**src/rtl/serial_rx.sv**
```systemverilog
// rtl/serial_rx.sv - 8N1 UART receiver, OVERSAMPLE clocks per bit, centre sampling
// Optional: SERIAL_RX_MAJORITY_EN selects 2-of-3 majority voting at each sample point.
module serial_rx #(
    parameter int OVERSAMPLE = 16,
    localparam int CW = $clog2(OVERSAMPLE)
) (
    input  logic       clk1843,
    input  logic       rst_n,
    input  logic       rx,
    output logic [7:0] rbyte,
    output logic       rbyte_rdy,
    output logic       frame_err,
    output logic       busy
);

    localparam logic [CW-1:0] H_M1  = CW'(OVERSAMPLE / 2 - 1);
    localparam logic [CW-1:0] OS_M1 = CW'(OVERSAMPLE - 1);

    typedef enum logic [2:0] {
        IDLE,
        START,
        DATA,
        STOP,
        BREAK
    } state_t;

    state_t        state, state_nxt;
    logic [CW-1:0] cnt, cnt_nxt;
    logic [2:0]    bit_idx, bit_nxt;
    logic [7:0]    shift, shift_nxt;
    logic [7:0]    rbyte_nxt;
    logic          rdy_nxt;
    logic          ferr_nxt;
    logic          rx_meta, rx_s;
    logic          sample;

    always_ff @(posedge clk1843) begin
        if (!rst_n) begin
            rx_meta <= 1'b1;
            rx_s    <= 1'b1;
        end else begin
            rx_meta <= rx;
            rx_s    <= rx_meta;
        end
    end

`ifdef SERIAL_RX_MAJORITY_EN
    // Two earlier taps are captured just before the nominal point; the vote
    // completes with the live rx_s so the decision cycle is unchanged.
    logic [CW-1:0] samp_pt;
    logic          maj_a, maj_b;

    always_comb begin
        samp_pt = (state == START) ? H_M1 : OS_M1;
    end

    always_ff @(posedge clk1843) begin
        if (!rst_n) begin
            maj_a <= 1'b1;
            maj_b <= 1'b1;
        end else begin
            if (cnt == samp_pt - CW'(2)) maj_a <= rx_s;
            if (cnt == samp_pt - CW'(1)) maj_b <= rx_s;
        end
    end

    assign sample = (maj_a & maj_b) | (maj_a & rx_s) | (maj_b & rx_s);
`else
    assign sample = rx_s;
`endif

    always_ff @(posedge clk1843) begin
        if (!rst_n) begin
            state     <= IDLE;
            cnt       <= '0;
            bit_idx   <= 3'd0;
            shift     <= 8'h00;
            rbyte     <= 8'h00;
            rbyte_rdy <= 1'b0;
            frame_err <= 1'b0;
        end else begin
            state     <= state_nxt;
            cnt       <= cnt_nxt;
            bit_idx   <= bit_nxt;
            shift     <= shift_nxt;
            rbyte     <= rbyte_nxt;
            rbyte_rdy <= rdy_nxt;
            frame_err <= ferr_nxt;
        end
    end

    always_comb begin
        state_nxt = state;
        cnt_nxt   = cnt + CW'(1);
        bit_nxt   = bit_idx;
        shift_nxt = shift;
        rbyte_nxt = rbyte;
        rdy_nxt   = 1'b0;
        ferr_nxt  = 1'b0;
        case (state)
            IDLE: begin
                cnt_nxt = '0;
                if (!rx_s) state_nxt = START;
            end
            START: begin
                if (cnt == H_M1) begin
                    cnt_nxt = '0;
                    if (!sample) begin
                        state_nxt = DATA;
                        bit_nxt   = 3'd0;
                    end else begin
                        state_nxt = IDLE;
                    end
                end
            end
            DATA: begin
                if (cnt == OS_M1) begin
                    cnt_nxt   = '0;
                    shift_nxt = {sample, shift[7:1]};
                    bit_nxt   = bit_idx + 3'd1;
                    if (bit_idx == 3'd7) state_nxt = STOP;
                end
            end
            STOP: begin
                // Leaving at the stop-bit centre leaves half a bit to catch the next start edge.
                if (cnt == OS_M1) begin
                    cnt_nxt = '0;
                    if (sample) begin
                        rbyte_nxt = shift;
                        rdy_nxt   = 1'b1;
                        state_nxt = IDLE;
                    end else begin
                        ferr_nxt  = 1'b1;
                        state_nxt = BREAK;
                    end
                end
            end
            BREAK: begin
                cnt_nxt = '0;
                if (rx_s) state_nxt = IDLE;
            end
            default: begin
                cnt_nxt   = '0;
                state_nxt = IDLE;
            end
        endcase
    end

    assign busy = (state != IDLE);

endmodule

```
**config.mk**
```make
export PLATFORM = asap7
export DESIGN_NAME = serial_rx
export DESIGN_NICKNAME = d
export VERILOG_FILES = /design/src/rtl/serial_rx.sv
export SDC_FILE = /design/constraint.sdc
export NUM_CORES = 1
export LEC_CHECK = 0
export ABC_AREA = 1
export BUFFER_PORTS_ARGS = -buffer_cell BUFx2_ASAP7_75t_R
export CAP_MARGIN = 15
export CORE_MARGIN = 1
export CORE_UTILIZATION = 50
export CORNER = BC
export DETAILED_ROUTE_END_ITERATION = 6
export GPL_ROUTABILITY_DRIVEN = 0
export PLACE_DENSITY = 0.7
export SETUP_SLACK_MARGIN = 5.0
export SLEW_MARGIN = 20
export SYNTH_ARGS = -nofsm -noshare
export SYNTH_HDL_FRONTEND = slang
export SYNTH_SLANG_ARGS = --single-unit
```
**constraint.sdc**
```tcl
# times in ps, capacitances in fF
create_clock -name clk1843 -period 213 [get_ports clk1843]
set_input_delay 21.3 -clock clk1843 [delete_from_list [all_inputs] [get_ports clk1843]]
set_output_delay 21.3 -clock clk1843 [all_outputs]
set_load 2 [all_outputs]
```
[Word-level counts from Yosys, hierarchy flattened]
Index checks and enable logic that the tools add are counted.
Operators by class
  add/subtract/negate cells: 2
  equality and inequality tests: 14
  mux-type cells: 18
  reduce and logical (&&, ||, !) cells: 9
Operator list (number)
  $mux W3: 10
  $pmux W3 S5: 1
  $ne A2 B2 Y1 const B: 7
  $mux W4: 2
  $pmux W4 S2: 1
  $eq A3 B2 Y1 const B: 2
  $eq A3 B3 Y1 const B: 2
  $pmux W3 S2: 1
  $reduce_and A3 Y1: 2
  $reduce_and A6 Y1: 1
  $add A4 B1 Y4 const B: 1
  $eq A4 B3 Y1 const B: 1
  $eq A4 B4 Y1 const B: 1
  $reduce_and A4 Y1: 1
  $add A3 B1 Y3 const B: 1
  $eq A3 B1 Y1 const B: 1
  $logic_not A3 Y1: 1
  $reduce_bool A3 Y1: 1
  $mux W1: 2
  $mux W2: 1
  $reduce_and A2 Y1: 1
  $reduce_bool A2 Y1: 1
  $reduce_or A2 Y1: 1
Word-level totals
  flip-flop bits (word level): 30
  input port bits: 3
  output and inout port bits: 11
  logic and storage cells: 52

[Logic depth before layout (Yosys ltp)]
Gate-level depths: netlist (run 1).
  word-level depth: 4
  mapped depth: 9
  gate-level depth less buffers: 8

[Least setup slack after synthesis (run 1)]
OpenSTA, ideal clock, no wires.
  kind: flip-flop to flip-flop
  start point: reg cnt[0]
  end point: reg rbyte[2]
  setup time: 15.0 ps
  data arrival time: 161.0 ps
  required time: 198.0 ps
  setup slack: 37.0 ps
  cell stages (with the launch flop): 9
  path buffers: 2
  clock period less this slack: 176.0 ps
  cell sequence: DFFHQNx1 > NOR2x2 > NAND2x2 > NOR2x2 > AND3x1 > BUFx6f > BUFx12f > OAI21x1 > AOI21x1
On the way
  longest elaborated chain between the ends: 2
Ends and longest elaborated chain
  start, declared: RTL line 28  | logic [CW-1:0] cnt, cnt_nxt;
  start signal, assigned: RTL line 83  | cnt <= cnt_nxt;
  $eq A4 B4 Y1: RTL line 126  | if (cnt == OS_M1) begin
  $reduce_and A3 Y1 (no source line)
  end signal, assigned: RTL line 86  | rbyte <= rbyte_nxt;
  end, declared: RTL line 10  | output logic [7:0] rbyte,
No other way between the ends.
A chain may end at the register's enable or synchronous reset.

[Worst setup path in the final report (run 1)]
  start point: reg state[2]
  end point: reg bit_idx[1]
On the way
  longest elaborated chain between the ends: 3
Ends and longest elaborated chain
  start, declared: RTL line 27  | state_t state, state_nxt;
  start signal, assigned: RTL line 82  | state <= state_nxt;
  $eq A3 B1 Y1 / $eq A3 B2 Y1 (equally long branches): RTL line 100  | case (state)
  $ne A2 B2 Y1 (no source line) / $reduce_bool A2 Y1 (equally long branches)
  $reduce_and A4 Y1 (no source line)
  end signal, assigned: RTL line 84  | bit_idx <= bit_nxt;
  end, declared: RTL line 29  | logic [2:0] bit_idx, bit_nxt;
Parallel ways exist; a longest one is shown, timed or not.

==> flow_summary.yaml, run 1 <==
outcome:
  status: "complete, no violations"
finish:
  regArea_sq_um: 8.75
  multi_input_area_sq_um: 10.9
  final_nets: 184
  final_area_sq_um: 24.9
  areaGrowthSynthToFinish_pct: 12.8
  drive_above_1_share: 0.291
  final_cells: 230
  fillers: 228
  n_antenna_cell: 0
worst_setup_path:
  arrival_ps: 214
  worstSetupPathType: "reg2reg"
  cp_max_fo: 8
  critPathRequiredTime_ps: 239
  cp-start-kind: "flip-flop"
  cp-end-kind: "flip-flop"
floorplanning:
  pin_count: 14
  die_x_um: 8.64
  rows: 24
  dieArea_sq_um: 74.7
  core_sq_um: 42.7
  chipHeight_um: 8.64
  start_util: 0.517
pwr:
  p_per_area_nw_per_um2: 20000
  vdd_ir_drop_max_v: 0.00423
  p_total_mw: 0.499
  p_leak_nw: 15.1
global_routing:
  grt_first_pass_wirelength_um: 522
  grt_pass1_vias: 1253
  grt_overflow_total: 0
  track_usage: 0.0545
  grt_max_degree: 18
logic_synthesis:
  yosys.cell_types.count: 25
  ys_ff_latch: 30
  yosysWarnings: 1
  synth_area_sq_um: 22.1
  synth.area.top_cells: "DFFHQNx1 (40%), AOI21x1 (12%), OAI21x1 (6.9%)"
  synth_flop_cell: "DFFHQNx1"
  synth_async_sr_flop_share: 0
  syn_inst: 164
  syn_area_per_cell_sq_um: 0.135
  synth_top_area_cell: "DFFHQNx1"
  yosysSeqAreaShare: 0.397
  synth.most_common_cell: "DFFHQNx1"
  syn_nets: 167
  netlist.area_leader.share: 0.397
  synthTopCellsByCount: "DFFHQNx1 (30), INVx1 (27), AOI21x1 (22), OAI21x1 (13)"
clock_tree:
  htreeDepth: 2
  clk_latency_ps: 37
  root_buffer: "BUFx2"
  cts_made_buffers: 5
  clock_sinks: 30
  cts_setup_buffers: 0
  path_clk_slew_ps: 22
  clock_path_buffers: 2
  cts_tree: "built"
detailed_routing:
  drt-vias-per-instance: 5.63
  drt_iter0_drc: 28
  wirelength_um: 299
  routed-wl-m4_um: 15
  m3_length_um: 150
  dr.pass1.iters: 2
  wl_m2_um: 123
  wl_per_cell_um: 1.30
  vias: 1295
  ant_nets: 0
  drc: 0
place:
  io_buffer_count: 13
  placed_cells: 221
  hpwl_um: 234
  dpl-instance-area_sq_um: 23.7
sta:
  hold_viol: 0
  tns_ps: 0
  worst_pin_slew_ps: 125
  fin_crit_sh: 0.881
  post-route-min-period_ps: 188
  finalSetupViolations: 0
  rsz0062_at_grt: "no"
  relSlewSlack: 0.610
  fmax_ghz: 5.33
  finClkSkew_ps: 2.55
  final_max_slew_viol_count: 0
  hold_ws_ps: 8.66
hold_path:
  hold_path_class: "in2reg"
flow_run:
  cap_violations: 0
-- what timing repair did --
item                      4_1_cts  5_1_grt
hold endpoints to repair        1        0
resized for setup               0        0
hold buffers                    1        0
-- worst paths after layout --
kind | slack, ps | endpoint | startpoint | cells after the start
worst max-delay path | 25 | bit_idx[1] | state[2] | 7
worst min register to register | 31 | rx_s | rx_meta | 1
worst min-delay path | 9 | rx_meta | rx | 3
worst max register to register | 25 | bit_idx[1] | state[2] | 7
-- sequential cells by signal (all words and copies together) (netlist names) --
signal     cells
rx_s           1
frame_err      1
rx_meta        1
rbyte          8
shift          8
state          3
cnt            4
rbyte_rdy      1
bit_idx        3
-- power by group --
group	leakage, nW	switching [mW]	internal (mW)	total (mW)
registers	4.89	0.00590	0.216	0.222
logic	9.25	0.0422	0.0201	0.0623
clock network	0.989	0.0778	0.136	0.214
-- per-stage QoR --
step / util / setup WS, ps
finish: 0.583 / 25.3
CTS: 0.583 / 25.5
floorplan: - / 37.0
detailed placement: 0.554 / 29.6
global route: 0.583 / 18.8
global placement: 0.554 / 31.4
-- layout make-up --
type | instances | area share
inverter | 31 | 0.0592
multi-input combinational | 97 | 0.439
timing repair buffer | 16 | 0.0480
sequential | 30 | 0.351
tap | 48 | 0.0562
clock buffer | 8 | 0.0463
-- metal layers --
metal,part of all wire,global-route usage
M3,0.50,0.111
M5,0.027,0.0154
M2,0.41,0.111
M7,0,0
M4,0.050,0.0278
M6,0,0
-- cell families after synthesis --
| family | after synthesis | share of synthesized area |
|---|---|---|
| AOI/OAI and AO/OA | 51 | 0.261 |
| xor gates and xnor gates | 2 | 0.0145 |
| buffers and inverters | 37 | 0.108 |
| DFF | 30 | 0.397 |
| and+or+nand+nor | 44 | 0.219 |
-- worst max-delay path, cell delays in order, from the launching register on --
cell	delay, ps
DFFHQNx1	65
INVx5	10
NOR2x2	12
NAND2x2	17
AOI21x1	18
NOR2x2	21
AO21x1	22
AOI21x1	9
-- cells in the final DEF, fill, tap and decap left out --
cell type / n
AND2x2: 6
AND3x1: 7
AO21x1: 5
AOI211x1: 1
AOI21x1: 22
BUFx12: 1
BUFx2: 19
BUFx24: 1
BUFx3: 2
BUFx4f: 1
DFFHQNx1: 30
INVx1: 27
INVx2: 2
INVx3: 1
INVx5: 1
NAND2x1: 6
NAND2x2: 3
NAND3x1: 6
NOR2x1: 9
NOR2x2: 4
NOR3x1: 2
OA21x2: 9
OAI21x1: 13
OAI22x1: 1
OR2x2: 1
XNOR2x2: 1
XOR2x2: 1
(Power assumes the default switching activity.)
==> run 2, diff against run 1 <==
--- a/config.mk
+++ b/config.mk
@@ -5,7 +5,6 @@
 export SDC_FILE = /design/constraint.sdc
 export NUM_CORES = 1
 export LEC_CHECK = 0
-export ABC_AREA = 1
 export BUFFER_PORTS_ARGS = -buffer_cell BUFx2_ASAP7_75t_R
 export CAP_MARGIN = 15
 export CORE_MARGIN = 1
@@ -13,7 +12,7 @@
 export CORNER = BC
 export DETAILED_ROUTE_END_ITERATION = 6
 export GPL_ROUTABILITY_DRIVEN = 0
-export PLACE_DENSITY = 0.7
+export PLACE_DENSITY = 0.71
 export SETUP_SLACK_MARGIN = 5.0
 export SLEW_MARGIN = 20
 export SYNTH_ARGS = -nofsm -noshare
==> run 2 against run 1 <==
Against the previous run:
- die area fell by 9.5%
- sequential share of layout area up 4.5 points
- sequential power down 4%
- setup slack lost 2.1 ps
- highest routed layer unchanged
- critical path depth decreased by 2
==> flow_summary.yaml, run 2 <==
floorplanning:
  die_x_um: 8.22
  core_sq_um: 36.6
  dieArea_sq_um: 67.6
  rows: 22
  chipHeight_um: 8.22
  pin_count: 14
  start_util: 0.529
clock_tree:
  clock_sinks: 30
  cts_setup_buffers: 0
  clock_path_buffers: 2
  htreeDepth: 2
  root_buffer: "BUFx2"
  path_clk_slew_ps: 19
  cts_made_buffers: 5
  cts_tree: "built"
  clk_latency_ps: 36
sta:
  worst_pin_slew_ps: 63.6
  final_max_slew_viol_count: 0
  hold_viol: 0
  fmax_ghz: 5.27
  layout_setup_ws_ps: 23.2
  finClkSkew_ps: 3.06
  fin_crit_sh: 0.891
  rsz0062_at_grt: "no"
  tns_ps: 0
  post-route-min-period_ps: 190
  finalSetupViolations: 0
  relSlewSlack: 0.801
flow_run:
  cap_violations: 0
detailed_routing:
  drt-vias-per-instance: 5.94
  vias: 1278
  wl_m2_um: 119
  wirelength_um: 285
  dr.pass1.iters: 3
  drt_iter0_drc: 44
  wl_per_cell_um: 1.33
  top_layer: "M5"
  ant_nets: 0
  drc: 0
  m3_length_um: 132
  routed-wl-m4_um: 23
outcome:
  status: "complete, no violations"
logic_synthesis:
  syn_nets: 155
  synth.area.top_cells: "DFFHQNx1 (45%), OA211x2 (14%), NAND2x1 (10%)"
  syn_inst: 152
  synth_flop_cell: "DFFHQNx1"
  synth_async_sr_flop_share: 0
  yosysSeqAreaShare: 0.452
  yosys.cell_types.count: 21
  synth_area_sq_um: 19.3
  synth.most_common_cell: "DFFHQNx1"
  synthTopCellsByCount: "DFFHQNx1 (30), INVx1 (27), NAND2x1 (23), OA211x2 (23)"
  yosysWarnings: 1
  syn_area_per_cell_sq_um: 0.127
  ys_ff_latch: 30
  netlist.area_leader.share: 0.452
  synth_top_area_cell: "DFFHQNx1"
worst_setup_path:
  worstSetupPathType: "reg2reg"
  cp-end-kind: "flip-flop"
  critical-path-top-delay-family: "simple AND/OR/NAND/NOR gates"
  path_cells: "OR4x1 > OR4x1 > OA21x2 > OR5x1 > AOI21x1"
  cp-start-kind: "flip-flop"
  cpPeakStageDelay_ps: 47
  cp_max_fo: 5
  critPathRequiredTime_ps: 240
  cp_num_buf_inv: 0
  crit_path_frequent_cell: "OR4x1"
  arrival_ps: 216
  crit_slowest_cell: "DFFHQNx1"
finish:
  n_antenna_cell: 0
  final_cell_mix: "DFFHQNx1 (30), INVx1 (27), NAND2x1 (23), OA211x2 (23), BUFx2 (19)"
  final_common_cell: "DFFHQNx1"
  top_regs: "rbyte (8), shift (8), cnt (4)"
  drive_above_1_share: 0.363
  areaGrowthSynthToFinish_pct: 14.2
  final_nets: 174
  final_cells: 215
global_routing:
  grt_overflow_total: 0
  track_usage: 0.0579
  grt_max_degree: 29
  grt_first_pass_wirelength_um: 503
  grt_pass1_vias: 1211
pwr:
  seqPwrFrac: 0.613
  power.switching_mw: 0.0832
  p_per_area_nw_per_um2: 15800
  p_total_mw: 0.348
  vdd_ir_drop_max_v: 0.00412
  swShare: 0.239
  p_clk_frac: 0.338
  intPower_mw: 0.265
  pwr-share-comb: 0.048
  p_leak_nw: 14.3
place:
  io_buffer_count: 13
  preCtsSetupSlack_ps: 25.2
  placed_cells: 207
  hpwl_um: 200
hold_path:
  hold_path_class: "in2reg"
==> run 2: layer usage <==
| layer | vias up | GRT usage |
|---|---|---|
| M6 | 0 | 0 |
| M1 | 542 | - |
| M5 | 0 | 0.0238 |
| M2 | 681 | 0.126 |
| M7 | - | 0 |
| M3 | 44 | 0.106 |
| M4 | 11 | 0.0307 |
==> run 2: repair_timing <==
item,in CTS,in global routing
hold endpoints to repair,1,0
resized for setup,0,0
endpoints found under the setup margin,0,0
hold buffers,1,0
==> run 2: cells by family (layout without fill, tap and decap cells) <==
family | Yosys count | count (layout) | share of synthesized area
compound gates | 33 | 33 | 0.195
buf+inv | 36 | 55 | 0.0987
simple gates | 52 | 52 | 0.246
flops | 30 | 30 | 0.452
xor+xnor | 1 | 1 | 0.00829
==> run 2: layout make-up <==
| type | instances | area [sq um] |
|---|---|---|
| flip-flops and latches | 30 | 8.75 |
| well taps | 44 | 1.28 |
| clock inverters | 1 | 0.0729 |
| clock buffers | 6 | 0.481 |
| multi-input cells | 86 | 8.69 |
| fillers | 206 | 14.5 |
| repair buffers | 21 | 1.63 |
| inverters | 27 | 1.18 |
==> run 2: worst min-delay path, cell delays in order <==
cell   delay, ps
BUFx2         10
BUFx2         12
OR2x2         15
==> run 2: power by group through the flow <==
stage | Combinational [mW] | Clock, mW | Sequential, mW
floorplan | 0.0140 | 0 | 0.222
global placement | 0.0164 | 0 | 0.222
detailed placement | 0.0165 | 0 | 0.222
CTS | 0.0169 | 0.120 | 0.214
global route | 0.0177 | 0.124 | 0.213
finish | 0.0169 | 0.118 | 0.214
==> run 2: final timing paths <==
| kind | depth (start not counted) | start | end | slack, ps |
|---|---|---|---|---|
| worst min register to register | 1 | rx_meta | rx_s | 28 |
| worst max register to register | 5 | cnt[2] | bit_idx[1] | 23 |
| worst min-delay path | 3 | rx | rx_meta | 9 |
| worst max-delay path | 5 | cnt[2] | bit_idx[1] | 23 |
==> run 2: stage by stage <==
stage | hold slack (ps) | area (sq um) | utilization
after CTS | 8.00 | 22.1 | 0.604
after detailed placement | 30.8 | 21.5 | 0.587
final | 8.81 | 22.1 | 0.604
after global routing | 7.65 | 22.1 | 0.604
after floorplan | 25.9 | 19.3 | -
after global placement | 30.7 | 21.5 | 0.587
==> run 3, diff against run 2 <==
--- a/config.mk
+++ b/config.mk
@@ -10,6 +10,7 @@
 export CORE_MARGIN = 1
 export CORE_UTILIZATION = 50
 export CORNER = BC
+export CTS_BUF_LIST = BUFx4_ASAP7_75t_R BUFx8_ASAP7_75t_R BUFx16f_ASAP7_75t_R
 export DETAILED_ROUTE_END_ITERATION = 6
 export GPL_ROUTABILITY_DRIVEN = 0
 export PLACE_DENSITY = 0.71
==> run 3 against run 2 <==
Against the previous run:
- core utilization is 0.56 points higher
- power grew 10%
- die area is the same
- count of clock-buffer cells in the layout did not move
- via count stayed put
- global-route usage increased by 0.087 points
- worst hold slack worse by 2.6 ps
- critical path depth stayed put
- routed wire length unchanged
- sequential power about the same
- combinational power is essentially flat
==> flow_summary.yaml, run 3 (synthesis results as in run 2) <==
finish:
  fillers: 208
  final_nets: 174
  final_common_cell: "DFFHQNx1"
  drive_above_1_share: 0.363
  final_cell_mix: "DFFHQNx1 (30), INVx1 (27), NAND2x1 (23), OA211x2 (23), BUFx2 (14)"
  top_regs: "rbyte (8), shift (8), cnt (4)"
  n_antenna_cell: 0
  areaGrowthSynthToFinish_pct: 15.2
detailed_routing:
  drt-vias-per-instance: 5.94
  wirelength_um: 285
  drt_iter0_drc: 50
  wl_m2_um: 122
  dr.pass1.iters: 2
  ant_nets: 0
  vias: 1278
  wl_per_cell_um: 1.33
  m3_length_um: 133
  routed-wl-m4_um: 19
  drc: 0
sta:
  layout_setup_ws_ps: 24.3
  tns_ps: 0
  finClkSkew_ps: 1.93
  finalSetupViolations: 0
  hold_viol: 0
  final_max_slew_viol_count: 0
  post-route-min-period_ps: 189
  fmax_ghz: 5.30
  relSlewSlack: 0.803
  worst_pin_slew_ps: 63.2
  fin_crit_sh: 0.886
  rsz0062_at_grt: "no"
worst_setup_path:
  cp-end-kind: "flip-flop"
  cp_max_fo: 5
  path_cells: "OR4x1 > OR4x1 > OA21x2 > OR5x1 > AOI21x1"
  cp_num_buf_inv: 0
  crit_path_frequent_cell: "OR4x1"
  critical-path-top-delay-family: "simple AND/OR/NAND/NOR gates"
  crit_slowest_cell: "DFFHQNx1"
  cp-start-kind: "flip-flop"
  worstSetupPathType: "reg2reg"
  cpPeakStageDelay_ps: 46
  arrival_ps: 219
  critPathRequiredTime_ps: 243
global_routing:
  track_usage: 0.0587
  grt_max_degree: 29
  grt_pass1_vias: 1215
  grt_first_pass_wirelength_um: 509
  grt_overflow_total: 0
pwr:
  p_leak_nw: 14.6
  p_total_mw: 0.383
  intPower_mw: 0.300
  pwr-share-comb: 0.044
  power.switching_mw: 0.0824
  swShare: 0.215
  p_per_area_nw_per_um2: 17200
  p_clk_frac: 0.395
  seqPwrFrac: 0.561
  vdd_ir_drop_max_v: 0.00442
floorplanning:
  rows: 22
  pin_count: 14
  dieArea_sq_um: 67.6
  die_x_um: 8.22
  start_util: 0.529
  core_sq_um: 36.6
  chipHeight_um: 8.22
clock_tree:
  ctsResizeCount: 0
  cts_hold_buffers: 1
  clock_path_buffers: 2
  root_buffer: "BUFx4"
  htreeDepth: 2
  cts_tree: "built"
  cts_made_buffers: 5
  path_clk_slew_ps: 14
  clk_latency_ps: 40
  clock_sinks: 30
  cts_setup_buffers: 0
outcome:
  status: "complete, no violations"
place:
  preCtsSetupSlack_ps: 25.2
  hpwl_um: 200
  io_buffer_count: 13
hold_path:
  hold_path_class: "in2reg"
flow_run:
  cap_violations: 0
run 3: cell count changes in the layout (fill, tap and decap cells not counted):
cell	delta
BUFx8	+1
BUFx4	+5
BUFx2	-5
BUFx4f	-1
run 3: power groups by stage:
stage	combinational [mW]	sequential [mW]	clock (mW)
final	0.0169	0.215	0.151
after global routing	0.0177	0.215	0.158
after CTS	0.0169	0.215	0.154
after detailed placement	0.0165	0.222	0
after global placement	0.0164	0.222	0
after floorplan	0.0140	0.222	0
run 3: cell type report:
class / count / area (sq um) / area share
Clock buffer: 6 / 0.685 / 0.0307
Clock inverter: 1 / 0.0729 / 0.00327
Inverter: 27 / 1.18 / 0.0530
Multi-Input combinational cell: 86 / 8.69 / 0.390
Sequential cell: 30 / 8.75 / 0.392
Tap cell: 44 / 1.28 / 0.0576
Timing Repair Buffer: 21 / 1.63 / 0.0733
run 3: final timing paths:
kind,slack (ps),startpoint,end,depth (start not counted)
hold reg to reg,29,rx_meta,rx_s,1
setup reg to reg,24,cnt[2],bit_idx[1],5
setup / recovery,24,cnt[2],bit_idx[1],5
hold / removal,6,rx,rx_meta,3
run 3: stage by stage:
stage	std cells	hold slack [ps]	utilization	cell area, sq um
floorplan	152	25.9	-	19.3
global placement	207	30.7	0.587	21.5
detailed placement	207	30.8	0.587	21.5
CTS	215	5.64	0.610	22.3
global route	215	5.44	0.610	22.3
finish	215	6.19	0.610	22.3
run 3: worst register-to-register path, stage by stage, from the launching register on:
cell,delay [ps]
DFFHQNx1,46
OR4x1,37
OR4x1,31
OA21x2,20
OR5x1,37
AOI21x1,9
run 3: routing by layer:
layer  vias to the layer above  part of all wire  global-route usage
M1                         542                 -                   -
M2                         682              0.43               0.126
M3                          41              0.47               0.109
M4                          13             0.067              0.0295
M5                           0             0.035              0.0258
M6                           0                 0                   0
M7                           -                 0                   0
